File: src/rtl/breakpoint_unit.sv
// Multi-channel instruction-fetch breakpoint unit with off/always/count/one-shot modes.
// Optional macro BREAKPOINT_INIT_LOAD_EN preloads channel 0 from i_initAddress during INIT.
module breakpoint_unit #(
  parameter int ADDR_WIDTH  = 16,
  parameter int NUM_BP      = 4,
  parameter int COUNT_WIDTH = 8,
  localparam int IDX_W      = (NUM_BP > 1) ? $clog2(NUM_BP) : 1
) (
  input  logic                   i_oszClk,
  input  logic                   i_resetn,
  input  logic                   i_enable,
  input  logic                   i_wrEn,
  input  logic [IDX_W-1:0]       i_wrIndex,
  input  logic [ADDR_WIDTH-1:0]  i_wrAddress,
  input  logic [1:0]             i_wrMode,
  input  logic [COUNT_WIDTH-1:0] i_wrCount,
  input  logic [ADDR_WIDTH-1:0]  i_initAddress,
  input  logic                   i_fetchValid,
  input  logic [ADDR_WIDTH-1:0]  i_fetchAddress,
  input  logic                   i_resume,
  output logic                   o_haltReq,
  output logic                   o_hitValid,
  output logic [IDX_W-1:0]       o_hitIndex,
  output logic [NUM_BP-1:0]      o_armed
);

  typedef enum logic [1:0] {
    S_INIT,
    S_RUN,
    S_HALTED,
    S_SKIP
  } state_e;

  localparam logic [1:0] MODE_OFF    = 2'b00;
  localparam logic [1:0] MODE_ALWAYS = 2'b01;
  localparam logic [1:0] MODE_COUNT  = 2'b10;
  localparam logic [1:0] MODE_ONCE   = 2'b11;

  state_e                 state_q, state_d;
  logic [ADDR_WIDTH-1:0]  addr_q  [NUM_BP];
  logic [ADDR_WIDTH-1:0]  addr_d  [NUM_BP];
  logic [1:0]             mode_q  [NUM_BP];
  logic [1:0]             mode_d  [NUM_BP];
  logic [COUNT_WIDTH-1:0] k_q     [NUM_BP];
  logic [COUNT_WIDTH-1:0] k_d     [NUM_BP];
  logic [COUNT_WIDTH-1:0] cnt_q   [NUM_BP];
  logic [COUNT_WIDTH-1:0] cnt_d   [NUM_BP];
  logic [IDX_W-1:0]       hitIndex_q, hitIndex_d;
  logic                   hitValid_q, hitValid_d;
  logic [NUM_BP-1:0]      hit;
  logic [NUM_BP-1:0]      wrSel;
  logic [NUM_BP-1:0]      match;

`ifndef BREAKPOINT_INIT_LOAD_EN
  logic unused_initAddress;
  assign unused_initAddress = ^i_initAddress;
`endif

  always_comb begin
    for (int i = 0; i < NUM_BP; i++) begin
      wrSel[i] = i_wrEn && (state_q != S_INIT) && (i_wrIndex == IDX_W'(i));
      match[i] = i_enable && i_fetchValid && (mode_q[i] != MODE_OFF) &&
                 (addr_q[i] == i_fetchAddress);
    end
  end

  always_comb begin
    state_d    = state_q;
    hitIndex_d = hitIndex_q;
    hitValid_d = 1'b0;
    hit        = '0;
    for (int i = 0; i < NUM_BP; i++) begin
      addr_d[i] = addr_q[i];
      mode_d[i] = mode_q[i];
      k_d[i]    = k_q[i];
      cnt_d[i]  = cnt_q[i];
    end

    case (state_q)
      S_INIT: begin
        state_d = S_RUN;
`ifdef BREAKPOINT_INIT_LOAD_EN
        addr_d[0] = i_initAddress;
        mode_d[0] = MODE_ALWAYS;
        k_d[0]    = '0;
        cnt_d[0]  = '0;
`endif
      end
      S_RUN: begin
        // A channel being rewritten this cycle is excluded from evaluation.
        for (int i = 0; i < NUM_BP; i++) begin
          if (match[i] && !wrSel[i]) begin
            case (mode_q[i])
              MODE_ALWAYS: hit[i] = 1'b1;
              MODE_COUNT: begin
                if (cnt_q[i] > COUNT_WIDTH'(1)) begin
                  cnt_d[i] = cnt_q[i] - COUNT_WIDTH'(1);
                end else begin
                  hit[i]   = 1'b1;
                  cnt_d[i] = k_q[i];
                end
              end
              MODE_ONCE: begin
                hit[i]    = 1'b1;
                mode_d[i] = MODE_OFF;
              end
              default: ;
            endcase
          end
        end
        if (|hit) begin
          state_d    = S_HALTED;
          hitValid_d = 1'b1;
          for (int i = NUM_BP - 1; i >= 0; i--) begin
            if (hit[i]) hitIndex_d = IDX_W'(i);
          end
        end
      end
      S_HALTED: begin
        if (i_resume) state_d = S_RUN == S_RUN ? S_SKIP : S_SKIP;
      end
      S_SKIP: begin
        if (!i_enable || i_fetchValid) state_d = S_RUN;
      end
      default: state_d = S_INIT;
    endcase

    for (int i = 0; i < NUM_BP; i++) begin
      if (wrSel[i]) begin
        addr_d[i] = i_wrAddress;
        mode_d[i] = i_wrMode;
        k_d[i]    = i_wrCount;
        cnt_d[i]  = i_wrCount;
      end
    end
  end

  always_ff @(posedge i_oszClk) begin
    if (!i_resetn) begin
      state_q    <= S_INIT;
      hitIndex_q <= '0;
      hitValid_q <= 1'b0;
      for (int i = 0; i < NUM_BP; i++) begin
        addr_q[i] <= '0;
        mode_q[i] <= MODE_OFF;
        k_q[i]    <= '0;
        cnt_q[i]  <= '0;
      end
    end else begin
      state_q    <= state_d;
      hitIndex_q <= hitIndex_d;
      hitValid_q <= hitValid_d;
      for (int i = 0; i < NUM_BP; i++) begin
        addr_q[i] <= addr_d[i];
        mode_q[i] <= mode_d[i];
        k_q[i]    <= k_d[i];
        cnt_q[i]  <= cnt_d[i];
      end
    end
  end

  always_comb begin
    for (int i = 0; i < NUM_BP; i++) begin
      o_armed[i] = (mode_q[i] != MODE_OFF);
    end
  end

  assign o_haltReq  = (state_q == S_HALTED);
  assign o_hitValid = hitValid_q;
  assign o_hitIndex = hitIndex_q;

endmodule

File: config.mk
export PLATFORM = asap7
export DESIGN_NAME = breakpoint_unit
export DESIGN_NICKNAME = d
export VERILOG_FILES = /design/src/rtl/breakpoint_unit.sv
export SDC_FILE = /design/constraint.sdc
export NUM_CORES = 1
export LEC_CHECK = 0
export ABC_AREA = 1
export BUFFER_PORTS_ARGS = -buffer_cell BUFx2_ASAP7_75t_R
export CELL_PAD_IN_SITES_DETAIL_PLACEMENT = 0
export CELL_PAD_IN_SITES_GLOBAL_PLACEMENT = 1
export CORE_ASPECT_RATIO = 1.2
export CORE_UTILIZATION = 52
export CORNER = TC
export DETAILED_ROUTE_END_ITERATION = 10
export PLACE_DENSITY_LB_ADDON = 0.1
export SLEW_MARGIN = 20
export SYNTH_ARGS = -nofsm -noshare
export SYNTH_HDL_FRONTEND = slang
export SYNTH_SLANG_ARGS = --single-unit
export TNS_END_PERCENT = 30
File: constraint.sdc
# times in ps, capacitances in fF
create_clock -name i_oszClk -period 811 [get_ports i_oszClk]
set_input_delay 81.1 -clock i_oszClk [delete_from_list [all_inputs] [get_ports i_oszClk]]
set_output_delay 81.1 -clock i_oszClk [all_outputs]
set_load 3 [all_outputs]
==> flow_metrics.py <==
metrics = {
    "clocking": {
        "cts_sinks": 141,
        "numCtsBuffers": 17,
        "clk_latency_ps": 85,
        "clockBufferDepth": 2,
        "root_buffer": "BUFx4",
        "cts_hold_buf": 0,
        "cts_tree": "built",
        "path_clk_slew_ps": 18,
        "cts_setup_buffers": 0,
        "cts-htree-levels": 4,
        "ctsResizeCount": 0,
    },
    "logic_synthesis": {
        "ys_seq_area_share_pct": 32.8,
        "yosys.area_share.adder_pct": 0,
        "synth_fp_nets": 1070,
        "syn_area_per_cell_um2": 0.125,
        "synth-xor-area-share_pct": 6.31,
        "synth-compound-area-share_pct": 22.1,
        "synth-simple-area-share_pct": 31.5,
        "synth_comb_area_leader": "simple AND/OR/NAND/NOR gates",
        "synth_area_um2": 125,
        "ys_warn_count": 1,
        "synth-seq-cells": 141,
        "synth_cells": 1004,
        "ys_types": 38,
    },
    "sta": {
        "rsz0062_at_grt": "false",
        "fin_crit_ps": 465,
        "finalCritPeriodShare_pct": 57.4,
        "hold-worst-slack_ps": 32.0,
        "max_clock_freq_ghz": 2.15,
        "setup_tns_ps": 0,
        "hold_violations": 0,
        "setup_viol": 0,
        "skew_ps": 6.61,
        "slew-limit-headroom_pct": 32.2,
        "worst_pin_slew_ps": 217,
        "slew_violations": 0,
    },
    "layout": {
        "drive_gt1_share_pct": 33.9,
        "final_nets": 1094,
        "antenna_cells": 0,
        "seq_area_um2": 41.1,
        "multi_input_area_um2": 75.1,
        "fillers": 1354,
        "finalInstanceArea_um2": 134,
        "area_growth_pct": 7.01,
    },
    "pwr": {
        "vdd_drop_max_mv": 1.64,
        "power.density_nw_per_um2": 3900,
        "power_leakage_nw": 126,
    },
    "floorplanning": {
        "core_um2": 236,
        "die_x_um": 16.2,
        "rows": 62,
        "dieArea_um2": 307,
        "die_y_um": 19,
        "start_util_pct": 53.1,
        "io_pins": 74,
    },
    "routing": {
        "dr_wl_m3_mm": 1.33,
        "wl_mm": 2.58,
        "remaining_drc_errors": 0,
        "m2_length_mm": 1.05,
        "via_count": 8325,
        "wl_m4_um": 144,
        "routed_via_density": 7.15,
        "drtIter0Drc": 128,
        "dr.pass1.iters": 4,
        "ant_nets": 0,
        "wl_per_cell_um": 2.22,
    },
    "placed_design": {
        "gp_congestion": 0.542,
        "dp_hpwl_mm": 1.82,
        "dpl_cell_area_um2": 128,
        "io_buffers": 57,
    },
    "grt": {
        "track_usage_pct": 10.3,
        "gr-total-overflow": 0,
        "grt_pass1_wl_mm": 3.96,
        "grt_pass1_vias": 7559,
        "grt_max_degree": 89,
    },
    "critical_path": {
        "worstSetupPathType": "register to register",
        "path_max_fanout": 48,
        "arrival_ps": 536,
        "required_ps": 882,
        "end_kind": "register",
        "crit_path_start_kind": "register",
    },
    "flow_run": {
        "maxCapViolations": 0,
    },
    "min_path": {
        "min_path_type": "input pin to register",
    },
    "run_status": {
        "status": "completed",
    },
}
[report_power, final]
part | leakage, nW | switching (mW) | internal [mW]
Clock | 8.89 | 0.0901 | 0.142
Combinational | 86.1 | 0.0393 | 0.0321
Sequential | 31.1 | 0.00524 | 0.214
Total | 126 | 0.135 | 0.388
[per-stage QoR]
stage	cells	utilization, %	worst slack (ps)	power [mW]
2_1_floorplan	1004	-	498	0.287
3_3_place_gp	1133	54.3	312	0.298
3_5_place_dp	1133	54.3	310	0.298
4_1_cts	1165	56.8	350	0.524
5_1_grt	1165	56.8	326	0.534
6_report	1165	56.8	346	0.523
[state kept, by name, summed over array words and instances, names as in the netlist]
signal / count
addr_q: 64
cnt_q: 32
k_q: 32
mode_q: 8
o_hitIndex: 2
state_q: 2
o_hitValid: 1
[synthesized netlist by cell type]
library cell,n,area (um^2)
NAND2x1,152,13.3
DFFHQNx1,141,41.1
NOR2x1,123,10.8
INVx1,76,3.32
AO21x1,63,5.51
OA21x2,63,6.43
OA211x2,60,7.00
AND2x2,51,4.46
XOR2x2,40,6.42
AND3x1,36,3.15
BUFx2,36,2.62
AOI21x1,34,3.97
OAI21x1,20,2.33
BUFx6f,14,2.04
NOR2x2,14,2.04
AOI22x1,12,1.75
OR3x1,8,0.700
AND4x1,6,0.612
NAND2x2,6,0.875
NAND3x1,6,0.962
XNOR2x2,6,0.962
AND2x4,5,0.729
NOR3x1,4,0.642
BUFx4f,3,0.350
INVx3,3,0.219
OA22x2,3,0.437
OR2x2,3,0.262
OR4x1,3,0.306
AND3x4,2,0.408
INVx2,2,0.117
XOR2x1,2,0.350
AO22x1,1,0.131
BUFx3,1,0.0875
BUFx4,1,0.102
BUFx8,1,0.175
NAND3x2,1,0.292
OAI22x1,1,0.146
XNOR2x1,1,0.175
[path summary, 6_finish.rpt]
check	slack [ps]	end	from	cells after the start
hold reg to reg	53	o_hitIndex[1]$_SDFFE_PN0P_	o_hitIndex[1]$_SDFFE_PN0P_	1
setup reg to reg	346	cnt_q[1][6]$_SDFFE_PN0P_	state_q[1]$_SDFFE_PN0P_	9
hold / removal	32	addr_q[1][9]$_SDFFE_PN0P_	i_wrAddress[9]	2
setup / recovery	346	cnt_q[1][6]$_SDFFE_PN0P_	state_q[1]$_SDFFE_PN0P_	9
[final cells by class]
| class | instances | area share (%) |
|---|---|---|
| clock buffer | 24 | 3.94 |
| clock inverter | 8 | 0.555 |
| inverter | 81 | 2.74 |
| multi-input combinational | 726 | 56.0 |
| sequential | 141 | 30.7 |
| tap | 124 | 2.70 |
| timing repair buffer | 61 | 3.36 |
[layer usage]
layer	track usage (%)	vias to the layer above	share of wire, %
M4	2.01	44	5.6
M5	2.47	0	2.4
M7	0	-	0
M2	23.2	4629	41
M3	22.0	314	51
M1	-	3338	-
M6	0	0	0
[kinds of logic after synthesis]
group,Yosys count
buffers and inverters,137
flip-flops,141
XOR/XNOR,49
AND/OR/NAND/NOR,420
AO/OA/AOI/OAI,257
[worst max-delay path: stages (launching register included)]
cell      delay (ps)
DFFHQNx1          73
NAND2x2           16
AND2x4            28
NAND2x1           14
BUFx3             70
INVx3             58
AOI21x1           82
NOR2x2            54
NAND2x1           25
AOI21x1           12
[cell usage in the layout (no fill, tap or decap), drive strengths merged, types with 42 or more instances in the layout]
master / netlist / final
NOR2: 137 / 137
AND2: 56 / 56
OA211: 60 / 60
INV: 81 / 89
AO21: 63 / 63
BUF: 56 / 85
XOR2: 42 / 42
DFFHQN: 141 / 141
OA21: 63 / 63
NAND2: 158 / 158
Note: power is estimated with default switching activity, not from simulation.
